--- src/rtl/mem_stage_pkg.sv ---
// rtl/mem_stage_pkg.sv - shared widths, access sizes and FSM states for the memory stage
package mem_stage_pkg;

    localparam int XLEN    = 64;
    localparam int RADDR_W = 5;

    typedef enum logic [1:0] {
        MEM_SIZE_B = 2'd0,
        MEM_SIZE_H = 2'd1,
        MEM_SIZE_W = 2'd2,
        MEM_SIZE_D = 2'd3
    } mem_size_e;

    typedef enum logic [1:0] {
        MEM_IDLE = 2'd0,
        MEM_REQ  = 2'd1,
        MEM_WAIT = 2'd2
    } mem_state_e;

endpackage

--- src/rtl/mem_stage_if.sv ---
// rtl/mem_stage_if.sv - execute, data-bus and write-back signals of the memory stage
interface mem_stage_if;
    import mem_stage_pkg::*;

    logic               ex_valid;
    logic               ex_ready;
    logic [XLEN-1:0]    ex_rd_data;
    logic [XLEN-1:0]    ex_store_data;
    logic               ex_mem_rd;
    logic               ex_mem_wr;
    logic [1:0]         ex_mem_size;
    logic               ex_mem_unsigned;
    logic [RADDR_W-1:0] ex_rd_addr;
    logic               ex_rd_wen;

    logic               mem_req_valid;
    logic               mem_req_ready;
    logic [XLEN-1:0]    mem_req_addr;
    logic               mem_req_we;
    logic [XLEN-1:0]    mem_req_wdata;
    logic [7:0]         mem_req_wmask;
    logic               mem_rsp_valid;
    logic [XLEN-1:0]    mem_rsp_rdata;

    logic               wb_valid;
    logic [RADDR_W-1:0] wb_rd_addr;
    logic               wb_rd_wen;
    logic [XLEN-1:0]    wb_rd_data;
    logic               wb_misalign;

    modport master (
        input  ex_valid, ex_rd_data, ex_store_data, ex_mem_rd, ex_mem_wr,
               ex_mem_size, ex_mem_unsigned, ex_rd_addr, ex_rd_wen,
               mem_req_ready, mem_rsp_valid, mem_rsp_rdata,
        output ex_ready, mem_req_valid, mem_req_addr, mem_req_we, mem_req_wdata,
               mem_req_wmask, wb_valid, wb_rd_addr, wb_rd_wen, wb_rd_data, wb_misalign
    );

    modport slave (
        output ex_valid, ex_rd_data, ex_store_data, ex_mem_rd, ex_mem_wr,
               ex_mem_size, ex_mem_unsigned, ex_rd_addr, ex_rd_wen,
               mem_req_ready, mem_rsp_valid, mem_rsp_rdata,
        input  ex_ready, mem_req_valid, mem_req_addr, mem_req_we, mem_req_wdata,
               mem_req_wmask, wb_valid, wb_rd_addr, wb_rd_wen, wb_rd_data, wb_misalign
    );

endinterface

--- src/rtl/mem_stage_align.sv ---
// rtl/mem_stage_align.sv - byte-lane placement for stores, lane extract/extend for loads, alignment check
module mem_stage_align
    import mem_stage_pkg::*;
(
    input  logic [2:0]      req_off_i,
    input  mem_size_e       req_size_i,
    input  logic [XLEN-1:0] req_store_data_i,
    output logic [XLEN-1:0] req_wdata_o,
    output logic [7:0]      req_wmask_o,
    output logic            req_misalign_o,
    input  logic [2:0]      ld_off_i,
    input  mem_size_e       ld_size_i,
    input  logic            ld_unsigned_i,
    input  logic [XLEN-1:0] ld_rdata_i,
    output logic [XLEN-1:0] ld_data_o
);

    logic [XLEN-1:0] lane;

    always_comb begin
        req_wdata_o    = req_store_data_i << {req_off_i, 3'b000};
        req_wmask_o    = 8'h00;
        req_misalign_o = 1'b0;
        case (req_size_i)
            MEM_SIZE_B: req_wmask_o = 8'h01 << req_off_i;
            MEM_SIZE_H: begin
                req_wmask_o    = 8'h03 << req_off_i;
                req_misalign_o = req_off_i[0];
            end
            MEM_SIZE_W: begin
                req_wmask_o    = 8'h0F << req_off_i;
                req_misalign_o = |req_off_i[1:0];
            end
            default: begin
                req_wmask_o    = 8'hFF;
                req_misalign_o = |req_off_i;
            end
        endcase
    end

    always_comb begin
        lane = ld_rdata_i >> {ld_off_i, 3'b000};
        case (ld_size_i)
            MEM_SIZE_B: ld_data_o = {{(XLEN-8){~ld_unsigned_i & lane[7]}}, lane[7:0]};
            MEM_SIZE_H: ld_data_o = {{(XLEN-16){~ld_unsigned_i & lane[15]}}, lane[15:0]};
            MEM_SIZE_W: ld_data_o = {{(XLEN-32){~ld_unsigned_i & lane[31]}}, lane[31:0]};
            default:    ld_data_o = lane;
        endcase
    end

endmodule

--- src/rtl/mem_stage.sv ---
// rtl/mem_stage.sv - memory-access stage: bus request/response FSM and registered write-back packet
module mem_stage
    import mem_stage_pkg::*;
(
    input  logic         clk,
    input  logic         rst,
    mem_stage_if.master  bus
);

    mem_state_e         state_q;
    logic               req_valid_q;
    logic [XLEN-1:0]    req_addr_q;
    logic               req_we_q;
    logic [XLEN-1:0]    req_wdata_q;
    logic [7:0]         req_wmask_q;
    logic [2:0]         ld_off_q;
    mem_size_e          ld_size_q;
    logic               ld_unsigned_q;
    logic               rd_wen_q;
    logic               wb_valid_q;
    logic [RADDR_W-1:0] wb_rd_addr_q;
    logic               wb_rd_wen_q;
    logic [XLEN-1:0]    wb_rd_data_q;
    logic               wb_misalign_q;

    logic [XLEN-1:0]    st_wdata;
    logic [7:0]         st_wmask;
    logic               misalign;
    logic [XLEN-1:0]    ld_data;
    logic               is_mem;
    logic               illegal;

    assign is_mem  = bus.ex_mem_rd ^ bus.ex_mem_wr;
    assign illegal = bus.ex_mem_rd & bus.ex_mem_wr;

    mem_stage_align u_align (
        .req_off_i        (bus.ex_rd_data[2:0]),
        .req_size_i       (mem_size_e'(bus.ex_mem_size)),
        .req_store_data_i (bus.ex_store_data),
        .req_wdata_o      (st_wdata),
        .req_wmask_o      (st_wmask),
        .req_misalign_o   (misalign),
        .ld_off_i         (ld_off_q),
        .ld_size_i        (ld_size_q),
        .ld_unsigned_i    (ld_unsigned_q),
        .ld_rdata_i       (bus.mem_rsp_rdata),
        .ld_data_o        (ld_data)
    );

    // wb_rd_addr/wb_rd_data are loaded at acceptance; only wb_valid qualifies them
    always_ff @(posedge clk) begin
        if (!rst) begin
            state_q       <= MEM_IDLE;
            req_valid_q   <= 1'b0;
            req_addr_q    <= '0;
            req_we_q      <= 1'b0;
            req_wdata_q   <= '0;
            req_wmask_q   <= 8'h00;
            ld_off_q      <= 3'd0;
            ld_size_q     <= MEM_SIZE_B;
            ld_unsigned_q <= 1'b0;
            rd_wen_q      <= 1'b0;
            wb_valid_q    <= 1'b0;
            wb_rd_addr_q  <= '0;
            wb_rd_wen_q   <= 1'b0;
            wb_rd_data_q  <= '0;
            wb_misalign_q <= 1'b0;
        end else begin
            wb_valid_q <= 1'b0;
            case (state_q)
                MEM_IDLE: begin
                    if (bus.ex_valid) begin
                        wb_rd_addr_q  <= bus.ex_rd_addr;
                        wb_rd_data_q  <= bus.ex_rd_data;
                        wb_misalign_q <= 1'b0;
                        if (!is_mem) begin
                            wb_valid_q  <= 1'b1;
                            wb_rd_wen_q <= bus.ex_rd_wen & ~illegal;
                        end else if (misalign) begin
                            wb_valid_q    <= 1'b1;
                            wb_rd_wen_q   <= 1'b0;
                            wb_misalign_q <= 1'b1;
                        end else begin
                            req_valid_q   <= 1'b1;
                            req_addr_q    <= {bus.ex_rd_data[XLEN-1:3], 3'b000};
                            req_we_q      <= bus.ex_mem_wr;
                            req_wdata_q   <= st_wdata;
                            req_wmask_q   <= st_wmask;
                            ld_off_q      <= bus.ex_rd_data[2:0];
                            ld_size_q     <= mem_size_e'(bus.ex_mem_size);
                            ld_unsigned_q <= bus.ex_mem_unsigned;
                            rd_wen_q      <= bus.ex_rd_wen;
                            state_q       <= MEM_REQ;
                        end
                    end
                end
                MEM_REQ: begin
                    if (bus.mem_req_ready) begin
                        req_valid_q <= 1'b0;
                        if (req_we_q) begin
                            wb_valid_q  <= 1'b1;
                            wb_rd_wen_q <= 1'b0;
                            state_q     <= MEM_IDLE;
                        end else begin
                            state_q <= MEM_WAIT;
                        end
                    end
                end
                MEM_WAIT: begin
                    if (bus.mem_rsp_valid) begin
                        wb_valid_q   <= 1'b1;
                        wb_rd_wen_q  <= rd_wen_q;
                        wb_rd_data_q <= ld_data;
                        state_q      <= MEM_IDLE;
                    end
                end
                default: state_q <= MEM_IDLE;
            endcase
        end
    end

    assign bus.ex_ready      = (state_q == MEM_IDLE);
    assign bus.mem_req_valid = req_valid_q;
    assign bus.mem_req_addr  = req_addr_q;
    assign bus.mem_req_we    = req_we_q;
    assign bus.mem_req_wdata = req_wdata_q;
    assign bus.mem_req_wmask = req_wmask_q;
    assign bus.wb_valid      = wb_valid_q;
    assign bus.wb_rd_addr    = wb_rd_addr_q;
    assign bus.wb_rd_wen     = wb_rd_wen_q;
    assign bus.wb_rd_data    = wb_rd_data_q;
    assign bus.wb_misalign   = wb_misalign_q;

endmodule

--- src/flat_wrapper.sv ---
// flat-port wrapper written by rule: the top's interface ports become plain ports
module mem_stage_flat import mem_stage_pkg::*;
  (clk, rst, bus_ex_valid, bus_ex_rd_data, bus_ex_store_data, bus_ex_mem_rd, bus_ex_mem_wr, bus_ex_mem_size, bus_ex_mem_unsigned, bus_ex_rd_addr, bus_ex_rd_wen, bus_mem_req_ready, bus_mem_rsp_valid, bus_mem_rsp_rdata, bus_ex_ready, bus_mem_req_valid, bus_mem_req_addr, bus_mem_req_we, bus_mem_req_wdata, bus_mem_req_wmask, bus_wb_valid, bus_wb_rd_addr, bus_wb_rd_wen, bus_wb_rd_data, bus_wb_misalign);
  mem_stage_if bus_i ();
  input  logic clk;
  input  logic rst;
  input wire logic [$bits(bus_i.ex_valid)-1:0] bus_ex_valid;
  input wire logic [$bits(bus_i.ex_rd_data)-1:0] bus_ex_rd_data;
  input wire logic [$bits(bus_i.ex_store_data)-1:0] bus_ex_store_data;
  input wire logic [$bits(bus_i.ex_mem_rd)-1:0] bus_ex_mem_rd;
  input wire logic [$bits(bus_i.ex_mem_wr)-1:0] bus_ex_mem_wr;
  input wire logic [$bits(bus_i.ex_mem_size)-1:0] bus_ex_mem_size;
  input wire logic [$bits(bus_i.ex_mem_unsigned)-1:0] bus_ex_mem_unsigned;
  input wire logic [$bits(bus_i.ex_rd_addr)-1:0] bus_ex_rd_addr;
  input wire logic [$bits(bus_i.ex_rd_wen)-1:0] bus_ex_rd_wen;
  input wire logic [$bits(bus_i.mem_req_ready)-1:0] bus_mem_req_ready;
  input wire logic [$bits(bus_i.mem_rsp_valid)-1:0] bus_mem_rsp_valid;
  input wire logic [$bits(bus_i.mem_rsp_rdata)-1:0] bus_mem_rsp_rdata;
  output wire logic [$bits(bus_i.ex_ready)-1:0] bus_ex_ready;
  output wire logic [$bits(bus_i.mem_req_valid)-1:0] bus_mem_req_valid;
  output wire logic [$bits(bus_i.mem_req_addr)-1:0] bus_mem_req_addr;
  output wire logic [$bits(bus_i.mem_req_we)-1:0] bus_mem_req_we;
  output wire logic [$bits(bus_i.mem_req_wdata)-1:0] bus_mem_req_wdata;
  output wire logic [$bits(bus_i.mem_req_wmask)-1:0] bus_mem_req_wmask;
  output wire logic [$bits(bus_i.wb_valid)-1:0] bus_wb_valid;
  output wire logic [$bits(bus_i.wb_rd_addr)-1:0] bus_wb_rd_addr;
  output wire logic [$bits(bus_i.wb_rd_wen)-1:0] bus_wb_rd_wen;
  output wire logic [$bits(bus_i.wb_rd_data)-1:0] bus_wb_rd_data;
  output wire logic [$bits(bus_i.wb_misalign)-1:0] bus_wb_misalign;
  assign bus_i.ex_valid = bus_ex_valid;
  assign bus_i.ex_rd_data = bus_ex_rd_data;
  assign bus_i.ex_store_data = bus_ex_store_data;
  assign bus_i.ex_mem_rd = bus_ex_mem_rd;
  assign bus_i.ex_mem_wr = bus_ex_mem_wr;
  assign bus_i.ex_mem_size = bus_ex_mem_size;
  assign bus_i.ex_mem_unsigned = bus_ex_mem_unsigned;
  assign bus_i.ex_rd_addr = bus_ex_rd_addr;
  assign bus_i.ex_rd_wen = bus_ex_rd_wen;
  assign bus_i.mem_req_ready = bus_mem_req_ready;
  assign bus_i.mem_rsp_valid = bus_mem_rsp_valid;
  assign bus_i.mem_rsp_rdata = bus_mem_rsp_rdata;
  assign bus_ex_ready = bus_i.ex_ready;
  assign bus_mem_req_valid = bus_i.mem_req_valid;
  assign bus_mem_req_addr = bus_i.mem_req_addr;
  assign bus_mem_req_we = bus_i.mem_req_we;
  assign bus_mem_req_wdata = bus_i.mem_req_wdata;
  assign bus_mem_req_wmask = bus_i.mem_req_wmask;
  assign bus_wb_valid = bus_i.wb_valid;
  assign bus_wb_rd_addr = bus_i.wb_rd_addr;
  assign bus_wb_rd_wen = bus_i.wb_rd_wen;
  assign bus_wb_rd_data = bus_i.wb_rd_data;
  assign bus_wb_misalign = bus_i.wb_misalign;
  mem_stage u_core (.clk(clk), .rst(rst), .bus(bus_i));
endmodule
--- config.mk ---
export PLATFORM = ihp-sg13g2
export DESIGN_NAME = mem_stage_flat
export DESIGN_NICKNAME = d
export VERILOG_FILES = /design/src/rtl/mem_stage_pkg.sv /design/src/rtl/mem_stage_if.sv /design/src/rtl/mem_stage_align.sv /design/src/rtl/mem_stage.sv /design/src/flat_wrapper.sv
export SDC_FILE = /design/constraint.sdc
export NUM_CORES = 1
export LEC_CHECK = 0
export BUFFER_PORTS_ARGS = -buffer_cell sg13g2_buf_2
export CAP_MARGIN = 20
export CORE_MARGIN = 20
export CORE_UTILIZATION = 45
export DETAILED_ROUTE_END_ITERATION = 10
export PLACE_DENSITY_LB_ADDON = 0.15
export SYNTH_ARGS = -nofsm -noshare
export SYNTH_HDL_FRONTEND = slang
export SYNTH_SLANG_ARGS = --single-unit
--- constraint.sdc ---
create_clock -name clk -period 1.3 [get_ports clk]
set_input_delay 0.195 -clock clk [delete_from_list [all_inputs] [get_ports clk]]
set_output_delay 0.195 -clock clk [all_outputs]
set_load 0.02 [all_outputs]
## Word-level counts from Yosys, hierarchy flattened

Cells that the tools add are included.

- Register bits after elaboration: 216
- Word-level logic and storage cells: 89

- Eq/ne operators: 13
- Shift-type cells: 5
- Muxes and demuxes: 33
- Bitwise logic cells: 9
- Reduce and logical (&&, ||, !) cells: 14

Operator list:

| kind | count |
|---|---|
| $pmux 64 s3 | 1 |
| $mux 64 | 2 |
| $pmux 64 s2 | 1 |
| $shl 64x6->64 | 1 |
| $shr 64x6->64 | 1 |
| $pmux 8 s3 | 1 |
| $mux 1 | 17 |
| $mux 2 | 6 |
| $reduce_and 5->1 | 2 |
| $pmux 1 s3 | 3 |
| $ne 2x2->1 const B | 4 |
| $shl 1x3->8 const A | 1 |
| $shl 2x3->8 const A | 1 |
| $shl 4x3->8 const A | 1 |
| $eq 2x1->1 const B | 3 |
| $eq 2x2->1 const B | 3 |
| $logic_not 2->1 | 3 |
| $pmux 2 s3 | 1 |
| $reduce_and 6->1 | 1 |
| $and 1x1->1 | 5 |
| $ne 2x1->1 const B | 2 |
| $reduce_and 4->1 | 1 |
| $reduce_bool 2->1 | 2 |
| $ne 3x2->1 const B | 1 |
| 8 further kinds | 10 |

## Logic depth before layout (Yosys ltp)

Gate-level depths: netlist (run 1).

- Word-level depth: 6
- Mapped depth: 10

## Modules after synthesis

A second synthesis (run 1) with hierarchy kept.

- Cells, all modules: 1,448
- Area total of the unflattened synthesis: 25,617.7 µm²

Modules (own cells, without submodules):

| module | instances | cells each | area an instance (µm²) | seq. area each (µm²) |
|---|---|---|---|---|
| mem_stage | 1 | 871 | 18,392.6 | 10,581.6 |
| mem_stage_align | 1 | 577 | 7,225.1 | 0.0 |

## Worst setup path after synthesis (run 1)

Ideal clock, no wire load.

- Path kind: reg-to-reg
- Start point: register u_core.ld_off_q[1]
- End point: register u_core.wb_rd_data_q[61], in the netlist u_core.bus.wb_rd_data[61]
- Setup time: 0.133 ns
- Data arrival time: 1.261 ns
- Required time: 1.167 ns
- Path slack: -0.094 ns
- Cell stages (with the launch flop): 11
- Path buffers: 5
- Clock period less this slack: 1.394 ns
- Cells stage by stage: dfrbpq_1 > buf_8 > buf_16 > mux2_1 > mux4_1 > a21o_1 > buf_4 > a221oi_1 > buf_8 > buf_16 > a221oi_1

- Longest elaborated chain between the ends: 5
- Elaborated cells between the ends (all ways): 7

RTL lines:

| what | RTL line | source |
|---|---|---|
| from (decl) | mem_stage.sv:16 | `logic [2:0] ld_off_q;` |
| from (signal assigned) | mem_stage.sv:89 | `ld_off_q <= bus.ex_rd_data[2:0];` |
| $shr 64x6->64 * | mem_stage_align.sv:42 | `lane = ld_rdata_i >> {ld_off_i, 3'b000};` |
| $and 1x1->1 (on tied branches) | mem_stage_align.sv:46, mem_stage_align.sv:44, mem_stage_align.sv:45 |  |
| $pmux 64 s3 * | mem_stage_align.sv:43 | `case (ld_size_i)` |
| $mux 64 * | mem_stage.sv:110 | `if (bus.mem_rsp_valid) begin` |
| $pmux 64 s2 * | mem_stage.sv:70 | `case (state_q)` |
| to (signal assigned) | mem_stage.sv:74 | `wb_rd_data_q <= bus.ex_rd_data;` |
| to (signal assigned) | mem_stage.sv:113 | `wb_rd_data_q <= ld_data;` |
| to (decl) | mem_stage.sv:23 | `logic [XLEN-1:0] wb_rd_data_q;` |

Every way passes the cells marked *; elsewhere a longest branch is shown, timed or not. The select of a mux whose other input is x is not followed.
A chain may end at the register's enable or synchronous reset.

## Final worst setup path (run 1)

- Start point: register u_core.ld_off_q[1]
- End point: register u_core.wb_rd_data_q[38], in the netlist u_core.bus.wb_rd_data[38]

Same word-level chain as after synthesis.

==> results.md, run 1 <==
- Fmax: 689 MHz
- Worst hold start: bus_ex_rd_addr[3]
- Starting Density: 45.8%
- Num CTS Buffers: 32
- Fin crit share: 112%
- Synth area leaders: dfrbpq_1 (44%), mux2_1 (8.8%), nand2_1 (7.4%), mux4_1 (7.0%), a21oi_1 (5.2%)
- Core Util, Final: between 60% and 70%
- Pint: 14,000 uW
- Yosys top cell by area: dfrbpq_1
- Cell Chain, Critical Path: mux2_1 > mux4_1 > a21o_1 > a221oi_1 > buf_8 > buf_8 > a221oi_1
- Synth cell types: 33
- Power per cell area: 537 nW/um^2
- Violated checks: negative setup slack
- Grt total ovfl: 0
- DR pass1 iterations: 5
- Commonest non-fill, non-tap cell in the layout: buf_2
- CP max stage delay: 240 ps
- Slowest-stage cell, CP: dfrbpq_2
- CTS max path bufs: 3
- Initial antenna violation count: 0
- Critical path type: flop to flop
- Clk root buf: buf_8
- Via count: 13.5k
- Main synth FF type: dfrbpq_1
- HP Class: primary input to flop
- CP top delay family: multiplexers
- Sequential cell area: 10,600 sq um
- Leakage: 1.44 uW
- R2r startpoint: u_core.ld_off_q[1]
- # port buffers: 415
- I/O pin total: 419
- Clock transition at the registers of the reported paths: 30 ps
- Outcome: finished, violations left
- Crit Path Max Fanout: 8
- Crit path time final: 1450 ps
- Synth Instances: 1,405
- Largest net degree at the start of global routing: 9
- Final Skew: 13.2 ps
- Switch share: between 20% and 30%
- First-pass GRT wire length: 106,000 um
- Hold Fails Final Rpt: 0
- Syn Area/Cell: 17.0 sq um
- Worst Setup Slack, final: -151 ps
- Final GP Congestion: around 0.63
- Commonest non-fill, non-tap cells in the layout: buf_2 (476), nand2_1 (245), tiehi (216)
- Max-fanout violation count: 0
- Worst VDD drop: 0.0120 V
- Residual DRC: 0
- Switch Pwr: 3500 uW
- Synth top area share: 44.2%
- CTS tree: built
- TNS Setup: -5980 ps
- RSZ-0062 raised after global routing: yes
- Row cnt: 60
- Antenna Violating Nets Remaining: 0
- Setup violators final: between 60 and 70
- Rel. slew slack: 88.0%
- Part of the power in registers: 54.7%
- Synth warnings: 1
- Worst Tran Pin Value: 300 ps
- Multi-input logic area: 11,600 sq um
- Synth-to-layout area growth: 35.8%
- Flops & latches, synth: 216
- Core area: 52,300 sq um
- Worst setup EP type: flop
- Share of layout cells above drive strength 1: 26.9%
- Final net count: 2,455
- DP HPWL: 62,300 um
- Total track usage: 12.8%
- Buf+Inv Stages, Crit Path: 2
- CP startpoint: u_core.ld_off_q[1]
- CP required: around 1500 ps
- Via density: 6.03
- Die area: 73,200 sq um
- Final WL: 73,300 um
- Critical Path AT: 1620 ps
- FILL cells: 2,803
- Cell Area, Synth: 23,900 sq um
- Number of global-route vias before repair: 13.8k
- Slew Viols, Final: 0
- Critical Path Source Type: flop
- Clk sinks: 216
- Die Y: 271 um
- Worst-Skew Late Latency: roughly 310 ps
- Initial DRC Count: 791
- N_taps: 0
- Power share of the combinational group: ~15%
- Die Wd: 271 um
- Routed WL per cell: 32.6 um
- Maxcap violations: 0
- Clock power frac: 30.8%
- Post-synthesis sequential area ratio: 44.2%
- H-tree depth: 2
- Diodes inserted: 0
[worst paths after layout]
path,slack [ps],cells after the start,endpoint
hold / removal,60,3,u_core.bus.wb_rd_addr[3]
setup / recovery,-150,7,u_core.bus.wb_rd_data[38]
setup reg to reg,-150,7,u_core.bus.wb_rd_data[38]
hold reg to reg,280,2,u_core.bus.wb_rd_data[31]
[layer usage]
layer / global-route usage [%] / wire, um / vias up
Metal2: 31.6 / 37700 / 6427
Metal5: 0 / 34 / -
Metal1: - / - / 6737
Metal3: 19.8 / 32000 / 375
Metal4: 1.01 / 3620 / 2
[state kept, by name, indices dropped and copies added (netlist names), 2 cells and up]
name,count
u_core.bus.mem_req_addr,61
u_core.bus.mem_req_wdata,64
u_core.bus.mem_req_wmask,8
u_core.bus.wb_rd_addr,5
u_core.bus.wb_rd_data,64
u_core.ld_off_q,3
u_core.ld_size_q,2
u_core.state_q,2
[worst register-to-register path, delay by kind of cell, from the launching register on]
kind	cells	stage delay [ps]
compound gates	3	380
buf+inv	2	250
flops	1	240
mux	2	450
[power groups by stage]
| stage | clock [uW] | sequential, uW | combinational (uW) |
|---|---|---|---|
| floorplan | 0 | 9750 | 1190 |
| global placement | 0 | 9620 | 2470 |
| detailed placement | 0 | 9620 | 2500 |
| CTS | 5400 | 9550 | 2510 |
| global route | 5640 | 9570 | 2740 |
| finish | 5370 | 9550 | 2540 |
[timing repair]
| action | 4_1_cts | 5_1_grt |
|---|---|---|
| setup buffers | 1 | 5 |
| hold buffers | 0 | 0 |
| gates resized for setup | 19 | 11 |
| endpoints found under the setup margin | 64 | 63 |
| pin swaps | 3 | 4 |
[through the flow]
step                cells  power, uW  cell area, sq um  hold slack [ps]  setup WS, ps
floorplan            1622      10900             25500              279         -94.1
global placement     2208      12100             30900              273         -98.3
detailed placement   2208      12100             30900              275          -186
CTS                  2241      17500             32400             34.8          -126
global route         2246      18000             32500             32.2          -213
finish               2246      17500             32500             60.9          -151
[cells in the mapped netlist, types with 4 or more instances]
master,n
and2_1,18
buf_2,31
dfrbpq_1,216
nand2_1,245
buf_4,10
buf_16,5
mux2_1,116
buf_1,84
a21o_1,4
nor2b_1,30
inv_1,8
nor4_1,9
nand3_1,35
o21ai_1,108
a221oi_1,58
nand2b_1,9
a21oi_1,136
nor3_1,46
mux4_1,44
nor2_1,90
nand3b_1,11
buf_8,19
a22oi_1,59
[cells by family (layout without fill, tap and decap cells)]
group | count (synthesis) | in the layout | share of synthesized area [%]
compound gates | 365 | 365 | 15.7
xor+xnor | 1 | 1 | 0.0607
buf+inv | 159 | 783 | 7.39
flops | 216 | 216 | 44.2
mux | 160 | 160 | 15.8
other cells | 2 | 219 | 0.0607
simple gates | 502 | 502 | 16.8
[final cells by class]
cell class	instances	area share, %
Clock buffer	33	4.27
Inverter	10	0.179
Multi-Input combinational cell	1028	35.8
Sequential cell	216	32.6
Tie cell	219	4.89
Timing Repair Buffer	740	22.3
(Power assumes the default switching activity.)
==> run 2: changes to the inputs <==
--- a/config.mk
+++ b/config.mk
@@ -5,6 +5,7 @@
 export SDC_FILE = /design/constraint.sdc
 export NUM_CORES = 1
 export LEC_CHECK = 0
+export ABC_AREA = 1
 export BUFFER_PORTS_ARGS = -buffer_cell sg13g2_buf_2
 export CAP_MARGIN = 20
 export CORE_MARGIN = 20
==> results.md, run 2 <==
- Commonest cells post-synth: a21oi_1 (340), o21ai_1 (289), nand2_1 (263)
- N_taps: 0
- Synth cell types: 29
- CP max stage delay: between 200 and 250 ps
- CP dominant cell by count: buf_1
- DP HPWL: approximately 65,000 um
- Syn Area/Cell: 13.3 sq um
- Number of global-route vias before repair: 15.4k
- CTS tree: built
- Initial DRC Count: 963
- Synth warnings: 1
- Crit path time final: 1400 ps
- Die Wd: approximately 270 um
- Violated checks: negative setup slack
- Grt total ovfl: 0
- Cell Chain, Critical Path: buf_2 > nand2_1 > nand3_1 > nand3_1 > nand3_1 > buf_1 > buf_1 > buf_1 > buf_1 > buf_1 > buf_2 > o21ai_1 > a21oi_1
- FILL cells: between 2k and 3k
- Residual DRC: 0
- Final net count: 2,977
- Die area: ~74,000 sq um
- Worst setup EP type: flop
- Worst Setup Slack, final: -98.5 ps
- Hold Path Cell Cnt: 3
- Setup slack after placement: -366 ps
- HP Class: primary input to flop
- Final Skew: ~15 ps
- Critical Path AT: 1580 ps
- Reg2Reg Depth: 13
- Commonest non-fill, non-tap cells in the layout: buf_2 (487), a21oi_1 (326), buf_1 (294)
- Routed WL per cell: 27.8 um
- Non-Filler Instances: 2,768
- Commonest non-fill, non-tap cell in the layout: buf_2
- Clk sinks: between 200 and 250
- Core area: 52,600 sq um
- Setup violators final: 54
- Synth-to-layout area growth: 40.1%
- Crit Path Max Fanout: 5
- Worst R2R Setup Slack: -100 ps
- Final WL: roughly 77,000 um
- Flops & latches, synth: 216
- R2r startpoint: u_core.ld_off_q[0]
- First-pass GRT wire length: 111,000 um
- Outcome: finished, violations left
- Initial antenna violation count: 0
- Via density: 5.76
- Diodes inserted: 0
- CTS max path bufs: 3
- Share of layout cells above drive strength 1: approximately a quarter
- Rel. slew slack: about nine tenths
- Slew Viols, Final: 0
- Largest net degree at the start of global routing: 9
- Buf+Inv Stages, Crit Path: 7
- Antenna Violating Nets Remaining: 0
- Worst hold start: bus_ex_rd_data[52]
- Post-synthesis sequential area ratio: a little over two fifths
- Slowest-stage cell, CP: dfrbpq_2
- Count leader, synth: a21oi_1
- Max-fanout violation count: 0
- Hold Fails Final Rpt: 0
- # port buffers: 415
- Die Y: 272 um
- Critical Path Source Type: flop
- Num CTS Buffers: 32
- Final GP Congestion: 0.610
- DR pass1 iterations: 5
- Placed Instances: 2,713
- Starting Density: 46.2%
- RR Endpoint: u_core.bus.wb_rd_data[7]
- Leakage: 1.36 uW
- Clock transition at the registers of the reported paths: approximately 30 ps
- Worst-Skew Late Latency: 310 ps
- Total track usage: between 10% and 20%
- H-tree depth: 2
- CP startpoint: u_core.ld_off_q[0]
- Fin crit share: 108%
- Critical path type: flop to flop
- Worst VDD drop: 0.0166 V
- Power per cell area: 538 nW/um^2
- Hold endpoint: u_core.bus.mem_req_addr[52]
- CP required: 1480 ps
- Clk root buf: buf_8
- Maxcap violations: 0
- Total power: 18,300 uW
- I/O pin total: roughly 420
- Synth Instances: 1,827
- Synth top area share: 43.5%
- Row cnt: 60
- RSZ-0062 raised after global routing: yes
- Via count: 15.9k
- Fmax: ~720 MHz
- Main synth FF type: dfrbpq_1
- Cell Area, Synth: 24,300 sq um
- CP top delay family: buffers and inverters
- Hold_buf cts: 0
- Yosys top cell by area: dfrbpq_1
- Worst Tran Pin Value: 231 ps
- Synth area leaders: dfrbpq_1 (44%), a21oi_1 (13%), o21ai_1 (11%), nand2_1 (7.9%), nor2_1 (3.5%)
==> run 2: per-stage QoR <==
stage / hold WS (ps) / instance area, sq um / utilization [%] / setup TNS, ps
after global routing: 48.3 / 34000 / 64.7 / -8350
after floorplan: 267 / 25900 / - / 0
after global placement: 275 / 32000 / 60.8 / -3130
after detailed placement: 276 / 32000 / 60.8 / -14130
final: 77.3 / 34000 / 64.7 / -2100
after CTS: 49.7 / 33800 / 64.3 / -1050
==> run 2: cell type report <==
cell class	count	area, sq um	share of cell area (%)
clock buffers	33	1390	4.08
inverters	161	898	2.64
multi-input cells	1284	11400	33.5
flip-flops and latches	216	10600	31.1
tie cells	219	1590	4.67
repair buffers	855	8170	24.0
==> run 2: cells by family (layout without fill, tap and decap cells) <==
group                  Yosys count  count (layout)  synth area share (%)
AO/OA/AOI/OAI                  658             658                  24.9
XOR/XNOR                         2               2                 0.119
buffers and inverters          325            1049                  10.0
multiplexers                    13              13                 0.971
AND/OR/NAND/NOR                611             611                  20.3
flip-flops                     216             216                  43.5
other                            2             219                0.0597
==> run 2: repair_timing <==
| item | CTS | global route |
|---|---|---|
| setup buffers | 19 | 4 |
| endpoints found under the setup margin | 63 | 119 |
| hold endpoints to repair | 0 | 0 |
| gates resized for setup | 54 | 36 |
| pin swaps | 31 | 39 |
==> run 2: power breakdown <==
group          switching (uW)  internal, uW
combinational            1900          1300
sequential                181          9580
clock                    1960          3390
total                    4040         14300
==> run 2: worst max path at each step <==
stage          cells after the start                            to  slack (ps)
2_1_floorplan                     12  u_core.bus.mem_req_wdata[56]         110
3_3_place_gp                       9  u_core.bus.mem_req_wdata[58]         -70
3_5_place_dp                      12      u_core.bus.wb_rd_data[6]        -370
4_1_cts                           10      u_core.bus.wb_rd_data[1]         -60
5_1_grt                           12      u_core.bus.wb_rd_data[1]        -190
6_report                          13      u_core.bus.wb_rd_data[7]        -100
==> run 2: worst reg2reg max path, stage delays in order (launching register included) <==
cell and delay, ps:
dfrbpq_2 220, buf_2 110, nand2_1 60, nand3_1 110, nand3_1 80, nand3_1 110, buf_1 90, buf_1 70
buf_1 70, buf_1 70, buf_1 70, buf_2 90, o21ai_1 50, a21oi_1 80
==> run 2: layer usage <==
layer | part of all wire, % | routed length, um | global-route usage [%]
Metal2 | 51 | 39300 | 33.2
Metal3 | 43 | 33100 | 19.9
Metal4 | 6.0 | 4590 | 0.525
Metal5 | 0.062 | 48 | 0
==> run 3: changes to the inputs <==
==> constraint.sdc (replaced) <==
create_clock -name clk -period 1.64 [get_ports clk]
set_input_delay 0.246 -clock clk [delete_from_list [all_inputs] [get_ports clk]]
set_output_delay 0.246 -clock clk [all_outputs]
set_load 0.02 [all_outputs]
==> results.md, run 3 (same netlist as run 2, synthesis figures left out) <==
- Outcome: complete, no violations
- Largest net degree at the start of global routing: 9
- Final net count: about 2.8k
- Max-fanout violation count: 0
- Power per cell area: ~440 nW/um^2
- Worst VDD drop: ~0.018 V
- DP HPWL: roughly 64,000 um
- Final Skew: between 10 and 15 ps
- Maxcap violations: 0
- Starting Density: between 40% and 50%
- Multi-input logic area: 11,300 sq um
- Worst hold start: bus_ex_rd_data[43]
- # port buffers: 415
- Core area: 52,600 sq um
- H-tree depth: 2
- Commonest non-fill, non-tap cell in the layout: buf_2
- Via count: 15.4k
- N_taps: 0
- Initial DRC Count: 1,013
- Routed WL per cell: 28.2 um
- Row cnt: 60
- RSZ-0062 raised after global routing: no
- CTS tree: built
- I/O pin total: 419
- Critical path type: flop to flop
- Die Wd: 272 um
- Placed Instances: 2,598
- Worst setup EP type: flop
- Num CTS Buffers: 32
- Clk root buf: buf_8
- Hold Fails Final Rpt: 0
- Synth-to-layout area growth: 31.5%
- Sequential cell area: 10,600 sq um
- Crit path time final: 1540 ps
- Commonest non-fill, non-tap cells in the layout: buf_2 (451), a21oi_1 (340), o21ai_1 (289)
- Diodes inserted: 0
- CP required: 1810 ps
- Share of layout cells above drive strength 1: 19.6%
- Total track usage: 12.6%
- Critical Path Source Type: flop
- Residual DRC: 0
- Fmax: approximately 650 MHz
- CP startpoint: u_core.ld_off_q[0]
- R2r startpoint: u_core.ld_off_q[0]
- Setup violators final: 0
- Critical Path AT: roughly 1700 ps
- Crit Path Max Fanout: 8
- Final GP Congestion: between 0.6 and 0.7
- Die Y: 272 um
- Hold_buf cts: 0
- Core Util, Final: 60.8%
- Total power: between 10,000 and 15,000 uW
- Worst-Skew Late Latency: 300 ps
- Antenna Violating Nets Remaining: 0
- Metal4 Track Usage GR: 0.181%
- Via density: 5.84
- Grt total ovfl: 0
- Leakage: 1.45 uW
- HP Class: primary input to flop
- DR pass1 iterations: 5
- Worst Tran Pin Value: 257 ps
- Slew Viols, Final: 0
- Routing usage on Metal2: 32.0%
- Final WL: 74,300 um
- Clk sinks: roughly 220
- Number of global-route vias before repair: 14.7k
- FILL cells: 2,986
- Initial antenna violation count: 0
- Clock transition at the registers of the reported paths: roughly 30 ps
- CTS max path bufs: 3
- Die area: 74,200 sq um
- Grt Metal3 use: 19.6%
- Worst hold slack: 131 ps
- Fin crit share: 94.2%
- Non-Filler Instances: 2,634
- GRT Max-Usage Layer: Metal2
- First-pass GRT wire length: about 110,000 um
- Rel. slew slack: 89.8%
- TNS Setup: 0 ps
## run 3: cell count changes in the layout (fill, tap and decap cells not counted), moves of 4 or more
cell	before	now
buf_2	487	451
nand2_2	14	5
a21oi_2	14	0
buf_1	294	256
a21oi_1	326	340
buf_8	51	15
buf_16	32	28
nand2_1	252	261
buf_4	24	4
## run 3: layout make-up
| class | count | area share (%) |
|---|---|---|
| tie | 219 | 4.97 |
| clock buffer | 33 | 4.34 |
| sequential | 216 | 33.1 |
| timing repair buffer | 721 | 19.5 |
| inverter | 161 | 2.79 |
| multi-input combinational | 1284 | 35.3 |
## run 3: what timing repair did
action	CTS	global route
setup buffers	0	3
hold endpoints to repair	0	0
setup endpoints to repair	0	40
resized for setup	0	9
## run 3: metrics by stage
| stage | setup slack, ps | area [sq um] |
|---|---|---|
| 4_1_cts | 87.7 | 31900 |
| 5_1_grt | 3.51 | 32000 |
| 3_5_place_dp | -2.83 | 30500 |
| 6_report | 95.0 | 32000 |
| 3_3_place_gp | 72.8 | 30500 |
| 2_1_floorplan | 401 | 25900 |
## run 3: final timing paths
check / depth (start not counted) / slack [ps] / endpoint
worst min-delay path: 3 / 130 / u_core.bus.mem_req_addr[43]
worst min register to register: 2 / 280 / u_core.bus.mem_req_addr[13]
worst max register to register: 13 / 100 / u_core.bus.wb_rd_data[4]
worst max-delay path: 13 / 100 / u_core.bus.wb_rd_data[4]
## run 3: worst max-delay path, cell delays in order (launching register included)
cell and delay [ps]:
dfrbpq_1 200, buf_4 130, buf_8 90, buf_2 100
buf_1 100, nand2_1 60, o21ai_1 110, inv_1 70
nand2_1 40, o21ai_1 130, buf_1 120, a21oi_1 70
o21ai_1 90, a21oi_1 100
## run 3: layer usage
metal   share of wire (%)  wire length (um)
Metal5              0.070                52
Metal4                4.7              3490
Metal3                 44             32800
Metal2                 51             38000
## run 3: power by group
part	internal (uW)	switching [uW]
registers	7590	145
clock network	2690	1520
logic	815	1420
total	11100	3090
